### config.mk
export PLATFORM = asap7
export DESIGN_NAME = sr_sipo_deser
export DESIGN_NICKNAME = d
export VERILOG_FILES = /design/src/rtl/sr_pkg.sv /design/src/rtl/sr_sipo_shift.sv /design/src/rtl/sr_sipo_deser.sv
export SDC_FILE = /design/constraint.sdc
export NUM_CORES = 1
export LEC_CHECK = 0
export BUFFER_PORTS_ARGS = -buffer_cell BUFx4_ASAP7_75t_R
export CAP_MARGIN = 20
export CORE_ASPECT_RATIO = 1.25
export CORE_MARGIN = 3
export CORE_UTILIZATION = 45
export CORNER = BC
export CTS_CLUSTER_DIAMETER = 10
export CTS_CLUSTER_SIZE = 10
export DETAILED_ROUTE_END_ITERATION = 8
export PLACE_DENSITY = 0.7
export SLEW_MARGIN = 0
export SYNTH_ARGS = -nofsm -noshare
export SYNTH_HDL_FRONTEND = slang
export SYNTH_SLANG_ARGS = --single-unit
### constraint.sdc
# times in ps, capacitances in fF
create_clock -name clk -period 140 [get_ports clk]
set_input_delay 7 -clock clk [delete_from_list [all_inputs] [get_ports clk]]
set_output_delay 7 -clock clk [all_outputs]
set_load 2 [all_outputs]
### src/rtl/sr_pkg.sv
// Shared definitions for the serial-in/parallel-out deserializer.
// Holds the FSM state type and the default word width.
package sr_pkg;

    localparam int SR_WIDTH = 8;

    typedef enum logic {
        IDLE  = 1'b0,
        SHIFT = 1'b1
    } sr_state_t;

endpackage

### src/rtl/sr_sipo_shift.sv
// WIDTH-bit MSB-first shift register with shift enable and synchronous clear.
// next_word is the value the register takes on an enabled edge.
module sr_sipo_shift
    import sr_pkg::*;
#(
    parameter int WIDTH = SR_WIDTH
) (
    input  logic           clk,
    input  logic           reset,
    input  logic           shift_en,
    input  logic           clear,
    input  logic           din,
    output logic [WIDTH:1] next_word
);

    logic [WIDTH:1] sr;

    // The word completing on this edge is also handed to the output register.
    assign next_word = (sr << 1) | {{(WIDTH-1){1'b0}}, din};

    always_ff @(posedge clk or posedge reset) begin
        if (reset) begin
            sr <= '0;
        end else if (clear) begin
            sr <= '0;
        end else if (shift_en) begin
            sr <= next_word;
        end
    end

endmodule

### src/rtl/sr_sipo_deser.sv
// Serial-to-parallel deserializer: counts bits into words, then offers each
// completed word to a valid/ready output register with a sticky overrun flag.
module sr_sipo_deser
    import sr_pkg::*;
#(
    parameter int WIDTH = SR_WIDTH
) (
    input  logic                     clk,
    input  logic                     reset,
    input  logic                     din,
    input  logic                     din_valid,
    input  logic                     clear,
    output logic [WIDTH:1]           q,
    output logic                     q_valid,
    input  logic                     q_ready,
    output logic                     busy,
    output logic [$clog2(WIDTH):1]   bit_cnt,
    output logic                     overrun
);

    localparam int CW = $clog2(WIDTH);
    localparam logic [CW:1] LAST_CNT = CW'(WIDTH - 1);

    sr_state_t      state;
    sr_state_t      state_next;
    logic [CW:1]    cnt_next;
    logic           word_done;
    logic           shift_en;
    logic           load_q;
    logic [WIDTH:1] next_word;

    // clear wins over a simultaneous din_valid, so that bit never shifts in.
    assign shift_en = din_valid && !clear;
    assign load_q   = word_done && (!q_valid || q_ready);
    assign busy     = (state == SHIFT);

    sr_sipo_shift #(
        .WIDTH (WIDTH)
    ) u_shift (
        .clk       (clk),
        .reset     (reset),
        .shift_en  (shift_en),
        .clear     (clear),
        .din       (din),
        .next_word (next_word)
    );

    always_ff @(posedge clk or posedge reset) begin
        if (reset) begin
            state   <= IDLE;
            bit_cnt <= '0;
        end else begin
            state   <= state_next;
            bit_cnt <= cnt_next;
        end
    end

    always_comb begin
        state_next = state;
        cnt_next   = bit_cnt;
        word_done  = 1'b0;
        if (clear) begin
            state_next = IDLE;
            cnt_next   = '0;
        end else if (din_valid) begin
            if (bit_cnt == LAST_CNT) begin
                state_next = IDLE;
                cnt_next   = '0;
                word_done  = 1'b1;
            end else begin
                state_next = SHIFT;
                cnt_next   = bit_cnt + CW'(1);
            end
        end
    end

    // A word arriving while the consumer stalls is dropped and flagged.
    always_ff @(posedge clk or posedge reset) begin
        if (reset) begin
            q       <= '0;
            q_valid <= 1'b0;
            overrun <= 1'b0;
        end else begin
            if (load_q) begin
                q       <= next_word;
                q_valid <= 1'b1;
            end else if (q_ready) begin
                q_valid <= 1'b0;
            end

            if (clear) begin
                overrun <= 1'b0;
            end else if (word_done && q_valid && !q_ready) begin
                overrun <= 1'b1;
            end
        end
    end

endmodule

; ---- Word level (Yosys, flattened, before mapping)
; Cells that the tools add are included.
[word_totals]
regBits = 21
latchBits = 0
ramBits = 0
mem_bits_ro = 0
input_bits = 6
elab_cells = 36
n_memories = 0
[classes]
n_addsub = 1
multipliers = 0
div = 0
order_cmp = 0
n_eq_ne = 1
n_shift = 0
muxes = 15
bitwise_logic = 1
reduce_logical = 12
[ops]
columns = operator, n
row1 = $mux W7, 2
row2 = $mux W1, 10
row3 = $mux W3, 3
row4 = $or A8 B1 Y8, 1
row5 = $reduce_bool A2 Y1, 4
row6 = $logic_and A1 B1 Y1, 4
row7 = $add A3 B1 Y3 const B, 1
row8 = $eq A3 B3 Y1 const B, 1
row9 = $logic_not A1 Y1, 3
row10 = $logic_or A1 B1 Y1, 1

; ---- Longest topological paths before layout
; Gate-level depths: netlist (run 1).
[depth]
word_depth = 8
mapped_depth = 5
depth_no_buf = 3

; ---- Hierarchy
; A second synthesis (run 1) with hierarchy kept.
[hier_totals]
hier_cells = 102
hier_area_um2 = 14.842
[by_module_without_submodules]
columns = mod, n_inst, cells_each, area_per_inst_um2, seq_area_each_um2
row1 = sr_sipo_deser, 1, 68, 10.031, 5.307
row2 = sr_sipo_shift, 1, 34, 4.811, 2.654

; ---- Worst setup path before layout (run 1)
; OpenSTA, ideal clock, no wires.
[synth_path]
kind = register to register
from = register bit_cnt[1] (netlist bit)
to = register overrun
arrival_ps = 122.4
required_time_ps = 124.7
setup_slack_ps = 2.3
stages_incl_launch_ff = 4
n_path_buf = 0
period_less_slack_ps = 137.7
path_cell_list = DFFASRHQNx1 -> OR3x2 -> OR3x2 -> OAI22x1
[synth_via]
elab_chain_cells = 7
[synth_rtl]
columns = element, line_no
row1 = start: declaration, sr_sipo_deser.sv:17  ; output logic [$clog2(WIDTH):1] bit_cnt,
row2 = start signal: assignment, sr_sipo_deser.sv:54  ; bit_cnt <= cnt_next;
row3 = $eq A3 B3 Y1, sr_sipo_deser.sv:66  ; if (bit_cnt == LAST_CNT) begin
row4 = $mux W1, sr_sipo_deser.sv:66
row5 = $mux W1, sr_sipo_deser.sv:65  ; end else if (din_valid) begin
row6 = $mux W1, sr_sipo_deser.sv:62  ; if (clear) begin
row7 = $logic_and A1 B1 Y1 (2 in series), sr_sipo_deser.sv:93  ; end else if (word_done && q_valid && !q_ready) begin
row8 = $reduce_bool A2 Y1 (no source line), n/a
row9 = end signal: assignment, sr_sipo_deser.sv:82  ; overrun <= 1'b0;
row10 = end signal: assignment, sr_sipo_deser.sv:92  ; overrun <= 1'b0;
row11 = end signal: assignment, sr_sipo_deser.sv:94  ; overrun <= 1'b1;
row12 = end: declaration, sr_sipo_deser.sv:18  ; output logic overrun
; Every way passes these cells.
; A chain may end at the register's enable or synchronous reset.

; ---- Worst setup path after layout (run 1)
[layout_path]
from = register bit_cnt[1] (netlist bit)
to = register q[2] (netlist bit)
[layout_via]
elab_chain_cells = 5
[layout_rtl]
columns = element, line_no
row1 = $eq A3 B3 Y1, sr_sipo_deser.sv:66
row2 = $mux W1, sr_sipo_deser.sv:66
row3 = $mux W1, sr_sipo_deser.sv:65
row4 = $mux W1, sr_sipo_deser.sv:62
row5 = $logic_and A1 B1 Y1, sr_sipo_deser.sv:34  ; assign load_q = word_done && (!q_valid || q_ready);
row6 = end signal: assignment, sr_sipo_deser.sv:85  ; q <= next_word;
row7 = end: declaration, sr_sipo_deser.sv:13  ; output logic [WIDTH:1] q,
; Every way passes these cells.

==> impl_results.md, run 1 <==
- Status: completed
- Worst EP required: 171 ps
- Port bufs: 19
- Die width: 11.1 um
- Vias in the first global route: 1032
- Drt pass-1 iters: 2
- Pwr Density: 16600 mW/mm^2
- Core area: 29.8 sq um
- GR peak layer: M3
- Unrepaired setup endpoints after global routing: yes
- M4 GRT Util: 1.01%
- ANT nets after route: 0
- First-pass GRT wire length: 465 um
- Final Cycle Share: 99.8%
- Clock tree sinks: 21
- Final wirelength: 284 um
- Critical path arrival: 171 ps
- Hold Fails Final Rpt: 0
- Largest delay share family, worst path: simple AND/OR/NAND/NOR gates
- Worst Path Buf+Inv: 0
- Worst-Skew Late Latency: 34 ps
- M3 track demand over resource: 5.21%
- Final HPWL DP: 226 um
- Antenna cells: 0
- Sum Neg Setup Slack: 0 ps
- Sequential area share after synthesis: 54.4%
- Least-Margin Pin Slew: 47.3 ps
- Pleak: 9.54 nW
- Worst Reg2Reg Path Length in Cells: 3
- Post-Syn Area: 14.6 sq um
- Worst Setup Slack, final: 0.337 ps
- Setup crit start kind: flop
- Height of the die: 12.4 um
- DR iter-0 viols: 27
- Gr ovfl total: 0
- Crit path launch: bit_cnt[1]
- Crit Reg-Reg Endpoint: q[2]
- Crit Path Category: reg2reg
- I/O Pins: 20
- Largest net degree at the start of global routing: 22
- Area Growth Syn to Fin: 33.9%
- Final Slew Violations: 0
- Period minus WS final: 140 ps
- Placer Congestion: 0.449
- Worst Skew: 2.99 ps
- Vias per cell: 5.23
- Setup violators final: 0
- Tot GR Track Use: 2.56%
- Yosys cell types: 20
- Mapped Cells: 98
- Hold Path Origin: din_valid
- Number of remaining DRC errors: 0
- Final core occ: 65.6%
- Relative slew slack: 85.2%
- Synthesized area per cell: 0.149 sq um
- Hold Crit Endpoint: bit_cnt[2]
- Die area: 137 sq um
- Maximum vdd drop: 8.06 mV
- Yosys reg bits: 21
- Max incr delay on CP: 55 ps
- H-tree depth: 1
- Share of cells above drive strength 1: 39.9%
- Reg2reg start: bit_cnt[1]
- Site row count: 22
- Worst min path class: in2reg
- Drt wl/cell: 1.48 um
- Vias: 1004
- CP endpoint kind: flop
- Flop2flop setup slack: 0.3 ps
- Hold Crit Depth: 3
- Worst-path cell chain: OR3x2 -> OR5x1 -> OA21x2
- CTS tree: built
- Fmax: 7160 MHz
- Number of CTS-inserted buffers: 3
- Max Buffers Root-to-Sink: 2
- Final net count: 155
- Initial Utilization: 49.0%
- Clk slew on worst S/H paths: 26 ps
- Max-Cap Viols: 0
- CP Max Fanout: 5
- CTS root buf: BUFx2
- Slowest cell on crit path: DFFASRHQNx1
- Fill cell count: 188
- Placement Setup Slack: 3.01 ps
- M2 GRT Util: 5.13%
- YS warnings: 1
[worst register-to-register path, stage delays in order, from the launching register on]
cell         delay (ps)
DFFASRHQNx1          55
OR3x2                34
OR5x1                34
OA21x2               14
[timing repair]
item	CTS	global route
setup buffers	0	1
resized for setup	0	3
endpoints found under the hold margin	24	0
hold buffers	4	0
endpoints found under the setup margin	0	11
[how the worst max path moves through the flow]
stage / end / slack (ps) / cells after the start
global route: q[4] / -2 / 3
CTS: bit_cnt[1] / 0.5 / 3
finish: q[2] / 0.3 / 3
floorplan: overrun / 2 / 3
global placement: overrun / 5 / 3
detailed placement: overrun / 3 / 3
[through the flow]
step / total power, mW / std cells / area [sq um] / hold slack, ps
CTS: 0.323 / 190 / 19.3 / 1.03
global route: 0.337 / 192 / 19.6 / 3.26
detailed placement: 0.219 / 182 / 18.8 / 23.8
floorplan: 0.203 / 118 / 15.5 / 17.0
global placement: 0.218 / 182 / 18.8 / 23.3
finish: 0.326 / 192 / 19.6 / 2.31
[metal layers]
layer	share of wire (%)	wire, um
M6	0	0
M7	0	0
M5	5.6	16
M3	49	138
M2	39	110
M4	6.3	18
[cells by family (layout without fill, tap and decap cells)]
family | count (synthesis) | after routing | synth area share [%]
xor gates and xnor gates | 1 | 1 | 1.10
DFF | 21 | 21 | 54.4
and+or+nand+nor | 27 | 28 | 19.3
other | 1 | 21 | 0.299
AOI/OAI and AO/OA | 19 | 19 | 14.2
buffers and inverters | 29 | 58 | 10.7
[Yosys cell counts (all sizes together)]
library cell,n,area [sq um]
INV,24,1.08
OA21,8,0.816
AND5,1,0.292
NAND2,9,0.787
OAI22,1,0.146
OR2,2,0.175
OR5,8,0.933
BUF,5,0.481
DFFASRHQN,21,7.96
TIEHI,1,0.0437
AO21,2,0.175
OA211,8,0.933
NOR2,2,0.175
AND3,2,0.175
AND2,1,0.0875
XNOR2,1,0.160
OR3,2,0.204
[registers in the layout, summed over array words and instances (netlist names)]
name,count
q,8
u_shift.sr,7
bit_cnt,3
busy,1
overrun,1
q_valid,1
[final cells by class]
cell class	instances	area, sq um	area share (%)
tie	21	0.919	4.69
multi-input combinational	48	5.15	26.3
inverter	24	1.09	5.58
sequential	21	7.96	40.7
timing repair buffer	30	2.89	14.7
clock buffer	4	0.292	1.49
tap	44	1.28	6.55
[cells in the final DEF (no fill, tap or decap)]
master and instances:
AO21x1 2, OR2x2 2, OAI22x1 1, XNOR2x2 1, OA21x2 8, TIEHIx1 21
NAND2x1 9, BUFx4 18, BUFx6f 1, BUFx2 8, OR5x1 8, AND5x2 1
NOR2x1 2, INVx1 22, INVx3 1, DFFASRHQNx1 21, OR3x2 2, BUFx3 7
AND3x1 2, INVx2 1, OR3x1 1, OA211x2 8, AND2x2 1
[power by group]
| part | switching, mW | leakage [nW] | internal (mW) | total [mW] |
|---|---|---|---|---|
| clock network | 0.0665 | 0.174 | 0.0383 | 0.105 |
| registers | 0.00693 | 2.17 | 0.147 | 0.154 |
| logic | 0.0350 | 7.20 | 0.0321 | 0.0671 |
| total | 0.108 | 9.54 | 0.217 | 0.326 |
Power figures use the tool's default switching activity.
==> inputs of run 2 (changes only) <==
- GPL_ROUTABILITY_DRIVEN: default -> 0
- SETUP_SLACK_MARGIN: default -> 40.0
- SYNTH_HIERARCHICAL: default -> 1
- SYNTH_MINIMUM_KEEP_SIZE: default -> 0
==> impl_results.md, run 2 <==
- Worst min path class: in2reg
- Tot GR Track Use: 2.84% (+0.28 points)
- Layout Cells excl Fill: 213 (+11%)
- Mapped Cells: 102 (+4.1%)
- H-tree depth: 1 (unchanged)
- YS warnings: 33 (+32)
- Max-Cap Viols: 0 (unchanged)
- Number of remaining DRC errors: 0 (unchanged)
- Slowest cell on crit path: DFFASRHQNx1
- Unrepaired setup endpoints after global routing: yes
- Top FF cell, synth: DFFASRHQNx1
- Maximum vdd drop: 11.3 mV (+40%)
- Least-Margin Pin Slew: 86.3 ps (+38.9 ps)
- Sequential area share after synthesis: 53.6% (-0.80 points)
- Critical path arrival: 169 ps (about the same)
- Vias per cell: 5.25 (+0.38%)
- Initial Utilization: 49.2% (+0.20 points)
- Placement Setup Slack: 3.04 ps (+0.0274 ps)
- Most common cell after layout, fill and taps aside: INVx1
- Post-Syn Area: 14.8 sq um (+1.5%)
- Max Buffers Root-to-Sink: 2 (unchanged)
- Flip-flop count of the largest register after layout: 8 (unchanged)
- Clock tree sinks: 21 (unchanged)
- Synth cell count leaders: INVx1 (26), DFFASRHQNx1 (21), OA21x2 (9), NAND2x1 (8), OR5x1 (8)
- CP Max Fanout: 5 (unchanged)
- CTS root buf: BUFx2
- Pwr Density: 17100 mW/mm^2 (+2.7%)
- Worst Skew: 2.81 ps (-0.178 ps)
- First-pass GRT wire length: 503 um (+8.2%)
- CP endpoint kind: flop
- Commonest cells after routing, fill and taps aside: INVx1 (23), DFFASRHQNx1 (21), TIEHIx1 (21), BUFx3 (21), BUFx4f (11)
- Worst Setup Slack, final: 2.85 ps (+2.51 ps)
- Max incr delay on CP: 55 ps (about the same)
- DR iter-0 viols: 28 (+3.7%)
- Setup violators final: 0 (unchanged)
- I/O Pins: 20 (unchanged)
- Site row count: 22 (unchanged)
- Cells after DPL: 184 (+1.1%)
- Synthesized area per cell: 0.146 sq um (-2.5%)
- Port bufs: 19 (unchanged)
- Worst EP required: 172 ps (about the same)
- Final Cycle Share: 98.0% (-1.8 points)
- Height of the die: 12.4 um (+0.38%)
- Setup crit start kind: flop
- Core area: 30.2 sq um (+1.1%)
- Status: completed
- Worst-Skew Late Latency: 34 ps (about the same)
- Gr ovfl total: 0 (unchanged)
- Regs by FF count: q: 8 flops, u_shift/sr: 7 flops, bit_cnt: 3 flops
- Die area: 138 sq um (+0.72%)
- Final wirelength: 313 um (+10%)
- Final Slew Violations: 0 (unchanged)
- Post-synth top area cell: DFFASRHQNx1
- Final net count: 176 (+14%)
- Share of cells above drive strength 1: 47.3% (+7.5 points)
- Antenna cells: 0 (unchanged)
- Hold Fails Final Rpt: 0 (unchanged)
- Drt pass-1 iters: 2 (unchanged)
- Clk slew on worst S/H paths: 26 ps (about the same)
- Yosys cell types: 18 (-10%)
- Drt wl/cell: 1.47 um (-0.65%)
- Period minus WS final: 137 ps (-2.51 ps)
- Vias: 1118 (+11%)
- Worst-path cell chain: OR3x1 -> OR5x1 -> OA21x2
- CTS tree: built
- Pleak: 12.1 nW (+27%)
- Crit Path Category: reg2reg
- Die width: 11.1 um (+0.34%)
- Largest net degree at the start of global routing: 15 (-32%)
- Yosys reg bits: 21 (unchanged)
- Fmax: 7290 MHz (+1.8%)
- Top-count cell post-synth: INVx1
- Area share of the largest cell type after synthesis: 53.6% (-0.80 points)
- Area Growth Syn to Fin: 46.5%
- Reg with most FFs: q
- Relative slew slack: 73.0% (-12 points)
- ANT nets after route: 0 (unchanged)
- Vias in the first global route: 1028 (-0.39%)
- Number of CTS-inserted buffers: 3 (unchanged)
- Synth async-reset ratio: 100% (unchanged)
- Ranking of synthesized cells by area: DFFASRHQNx1 (54%), INVx1 (7.7%), OR5x1 (6.3%)
- Final HPWL DP: 231 um (+2.2%)
-- run 2: cell count changes after synthesis --
cell and change:
INVx1 +3, AND2x2 +2, BUFx2 -1, BUFx4f -1
BUFx6f +1, INVx3 -1, NAND2x1 -1, NOR2x1 +1
OA211x2 -1, OA21x2 +1, TIEHIx1 +1
-- run 2: repair_timing --
action | 4_1_cts | 5_1_grt
cloned | 1 | 0
setup buffers | 9 | 8
endpoints found under the setup margin | 28 | 29
resized for setup | 19 | 2
pin swaps | 9 | 5
hold buffers | 5 | 2
endpoints found under the hold margin | 23 | 3
-- run 2: final timing paths --
kind | cells after the start | from | endpoint | slack (ps)
hold / removal | 3 | din | u_shift/sr[1] | 5
setup reg to reg | 3 | bit_cnt[2] | q[6] | 3
hold reg to reg | 2 | overrun | overrun | 49
min in group asynchronous | 3 | reset | bit_cnt[2] | 5
setup / recovery | 3 | bit_cnt[2] | q[6] | 3
max in group asynchronous | 3 | reset | overrun | 117
-- run 2: logic make-up (layout without fill, tap and decap cells) --
family / Yosys count / in the layout / synth area share (%)
and+or+nand+nor: 29 / 30 / 20.2
xor gates and xnor gates: 1 / 1 / 1.08
DFF: 21 / 21 / 53.6
buffers and inverters: 30 / 77 / 10.6
other: 2 / 21 / 0.589
AOI/OAI and AO/OA: 19 / 19 / 13.9
-- run 2: metrics by stage --
step / util, % / power, mW / setup TNS (ps) / hold slack [ps] / instance area, sq um
finish: 72.1 / 0.371 / 0 / 4.62 / 21.7
CTS: 69.0 / 0.367 / 0 / -0.238 / 20.8
global route: 72.1 / 0.385 / -0.892 / 2.68 / 21.7
global placement: 62.4 / 0.215 / 0 / 21.9 / 18.8
detailed placement: 62.4 / 0.215 / 0 / 21.8 / 18.8
floorplan: - / 0.199 / 0 / 4.44 / 15.7
-- run 2: routing by layer --
metal  vias to the layer above  global-route usage [%]  routed length, um
M1                         446                       -                  -
M3                          55                    5.93                159
M7                           -                       0                  0
M4                          12                    1.42                 29
M5                           0                   0.793                 10
M6                           0                       0                  0
M2                         605                    5.58                115
-- run 2: power by group --
part / internal (mW) / leakage [nW] / switching, mW
logic: 0.0369 / 9.62 / 0.0372
clock network: 0.0775 / 0.359 / 0.0688
registers: 0.144 / 2.16 / 0.00637
-- run 2: worst max-delay path: cells and delay by family, from the launching register on --
kind	cells	cell delay [ps]
simple gates	2	66
flops	1	55
compound gates	1	13
-- run 2: final cells by class --
| type | count | area [sq um] |
|---|---|---|
| tap | 44 | 1.28 |
| timing repair buffer | 47 | 4.58 |
| multi-input combinational | 50 | 5.37 |
| clock buffer | 4 | 0.452 |
| tie | 21 | 0.919 |
| fill | 157 | 8.41 |
| inverter | 26 | 1.18 |
| sequential | 21 | 7.96 |
==> inputs of run 3 (changes only) <==
- clock period: 140 -> 110 ps (I/O delays scaled with it)
==> impl_results.md, run 3 (synthesis results as in run 2) <==
- Cells after DPL: 188 (+2.2%)
- First-pass GRT wire length: 499 um (-0.80%)
- Number of CTS-inserted buffers: 3 (unchanged)
- P_sw: 0.139 mW (+24%)
- Vias per cell: 5.17 (-1.5%)
- Gr ovfl total: 0 (unchanged)
- Status: complete, but fails checks
- Hold Fails Final Rpt: 0 (unchanged)
- Drt pass-1 iters: 2 (unchanged)
- Period minus WS final: 138 ps (+0.438 ps)
- Final HPWL DP: 236 um (+2.2%)
- Critical path arrival: 169 ps (about the same)
- Die area: 138 sq um (unchanged)
- CTS root buf: BUFx2
- M3 Wirelength: 153 um (-3.8%)
- Worst min path class: in2reg
- Final Slew Violations: 0 (unchanged)
- Fmax: 7270 MHz (-0.32%)
- Vias in the first global route: 1058 (+2.9%)
- Worst EP required: 142 ps (-30 ps)
- DR iter-0 viols: 24 (-14%)
- Pleak: 12.2 nW (+0.50%)
- Clock share of power: 31.7% (-7.7 points)
- Routed length on M2: 125 um (+8.7%)
- Core area: 30.2 sq um (unchanged)
- Worst Path Buf+Inv: 0 (unchanged)
- Final hold slack: 3.20 ps (-1.42 ps)
- Max-Cap Viols: 0 (unchanged)
- Maximum vdd drop: 10.4 mV (-8.5%)
- Vias: 1096 (-2.0%)
- Least-Margin Pin Slew: 85.6 ps (-0.611 ps)
- Share of cells above drive strength 1: 47.0% (-0.31 points)
- CP Max Fanout: 5 (unchanged)
- Final wirelength: 310 um (-0.96%)
- Worst-path cell chain: OR3x2 -> OR5x1 -> OA21x2
- Layout Cells excl Fill: 212 (-0.47%)
- Most common cell after layout, fill and taps aside: BUFx3
- Sw frac: 33.3% (+3.0 points)
- Area Growth Syn to Fin: 45.6%
- Max Buffers Root-to-Sink: 2 (unchanged)
- Hold Path Origin: din
- Reg with most FFs: q
- Crit Reg-Reg Endpoint: q[5]
- Flip-flop count of the largest register after layout: 8 (unchanged)
- Antenna cells: 0 (unchanged)
- Flop2flop setup slack: -28 ps (-30 ps)
- Comb pwr share: 22.4% (+2.4 points)
- Number of remaining DRC errors: 0 (unchanged)
- Total power draw: 0.418 mW (+13%)
- H-tree depth: 1 (unchanged)
- Final Cycle Share: 125% (+27 points)
- ANT nets after route: 0 (unchanged)
- Relative slew slack: 73.2% (+0.19 points)
- Tot GR Track Use: 2.81% (-0.025 points)
- Unrepaired setup endpoints after global routing: yes
- Drt wl/cell: 1.46 um (-0.49%)
- Placed Area: 19.2 sq um (+2.2%)
- Fill cell count: 154 (-1.9%)
- Largest net degree at the start of global routing: 15 (unchanged)
- Height of the die: 12.4 um (unchanged)
- Worst-Skew Late Latency: 34 ps (about the same)
- Setup crit start kind: flop
- Reg2reg start: bit_cnt[1]
- Design Area, Final: 21.6 sq um (-0.60%)
- Slowest cell on crit path: DFFASRHQNx1
- Worst Reg2Reg Path Length in Cells: 3 (unchanged)
- Commonest cells after routing, fill and taps aside: BUFx3 (24), INVx1 (23), DFFASRHQNx1 (21), TIEHIx1 (21), BUFx4f (11)
- CP endpoint kind: flop
- Pint: 0.279 mW (+7.7%)
- Hold Crit Endpoint: u_shift/sr[1]
- Largest delay share family, worst path: simple AND/OR/NAND/NOR gates
- CTS tree: built
- Clock tree sinks: 21 (unchanged)
- Highest metal used: M5
- Worst Setup Slack, final: -27.6 ps (-30.4 ps)
- Initial Utilization: 49.2% (unchanged)
- Worst Skew: 2.45 ps (-0.355 ps)
- Hold Crit Depth: 3 (unchanged)
- M4 Routed Length: 22 um (-24%)
- I/O Pins: 20 (unchanged)
- Regs by FF count: q: 8 flops, u_shift/sr: 7 flops, bit_cnt: 3 flops
- Crit Path Category: reg2reg
- Die width: 11.1 um (unchanged)
- Placement Setup Slack: -27.4 ps (-30.4 ps)
- Pwr Density: 19300 mW/mm^2 (+13%)
- Clk slew on worst S/H paths: 25 ps (about the same)
- Reg power frac: 45.9% (+5.3 points)
- Max incr delay on CP: 54 ps (about the same)
- Site row count: 22 (unchanged)
- Setup violators final: 18 (+18)
- Final net count: 175 (-0.57%)
- Failing checks: setup timing
- Port bufs: 19 (unchanged)
run 3: cell types whose count changed in the layout (fill, tap and decap cells not counted):
| cell | delta |
|---|---|
| BUFx3 | +3 |
| BUFx2 | -3 |
| AND2x4 | +1 |
| AND2x2 | -1 |
| BUFx12 | -1 |
run 3: area by class of cell:
type / instances / area (sq um) / area share [%]
repair buffers: 46 / 4.55 / 21.1
tie cells: 21 / 0.919 / 4.25
well taps: 44 / 1.28 / 5.94
clock buffers: 4 / 0.292 / 1.35
inverters: 26 / 1.18 / 5.47
multi-input cells: 50 / 5.42 / 25.1
flip-flops and latches: 21 / 7.96 / 36.8
run 3: layer usage:
layer,track usage [%],vias up
M7,0,-
M5,0.851,0
M2,6.00,595
M3,5.51,46
M1,-,444
M4,1.27,11
M6,0,0
run 3: worst max-delay path by stage:
stage                     cells after the start        from      end
final                                         3  bit_cnt[1]     q[5]
after global routing                          3  bit_cnt[1]  overrun
after CTS                                     3  bit_cnt[1]  overrun
after detailed placement                      3  bit_cnt[1]  overrun
after global placement                        3  bit_cnt[1]  overrun
after floorplan                               3  bit_cnt[1]  overrun
run 3: worst register-to-register path: stages (launching register included):
cell and delay, ps:
DFFASRHQNx1 54, OR3x2 33, OR5x1 34, OA21x2 14
run 3: power by group through the flow:
stage | logic, mW | clock network [mW] | registers, mW
after floorplan | 0.0597 | 0 | 0.197
after global placement | 0.0804 | 0 | 0.197
after detailed placement | 0.0810 | 0 | 0.197
after CTS | 0.0923 | 0.135 | 0.192
after global routing | 0.0989 | 0.143 | 0.192
final | 0.0937 | 0.133 | 0.192
run 3: repair_timing:
action,CTS,global route
setup buffers,11,5
resized for setup,19,1
gates cloned,1,0
hold buffers,3,0
hold endpoints to repair,22,0
pin swaps,14,6
setup endpoints to repair,35,35
run 3: stage by stage:
stage | TNS, ps | utilization, %
after detailed placement | -294 | 63.8
after global routing | -501 | 71.7
after global placement | -266 | 63.8
after CTS | -404 | 70.0
final | -406 | 71.7
after floorplan | -285 | -
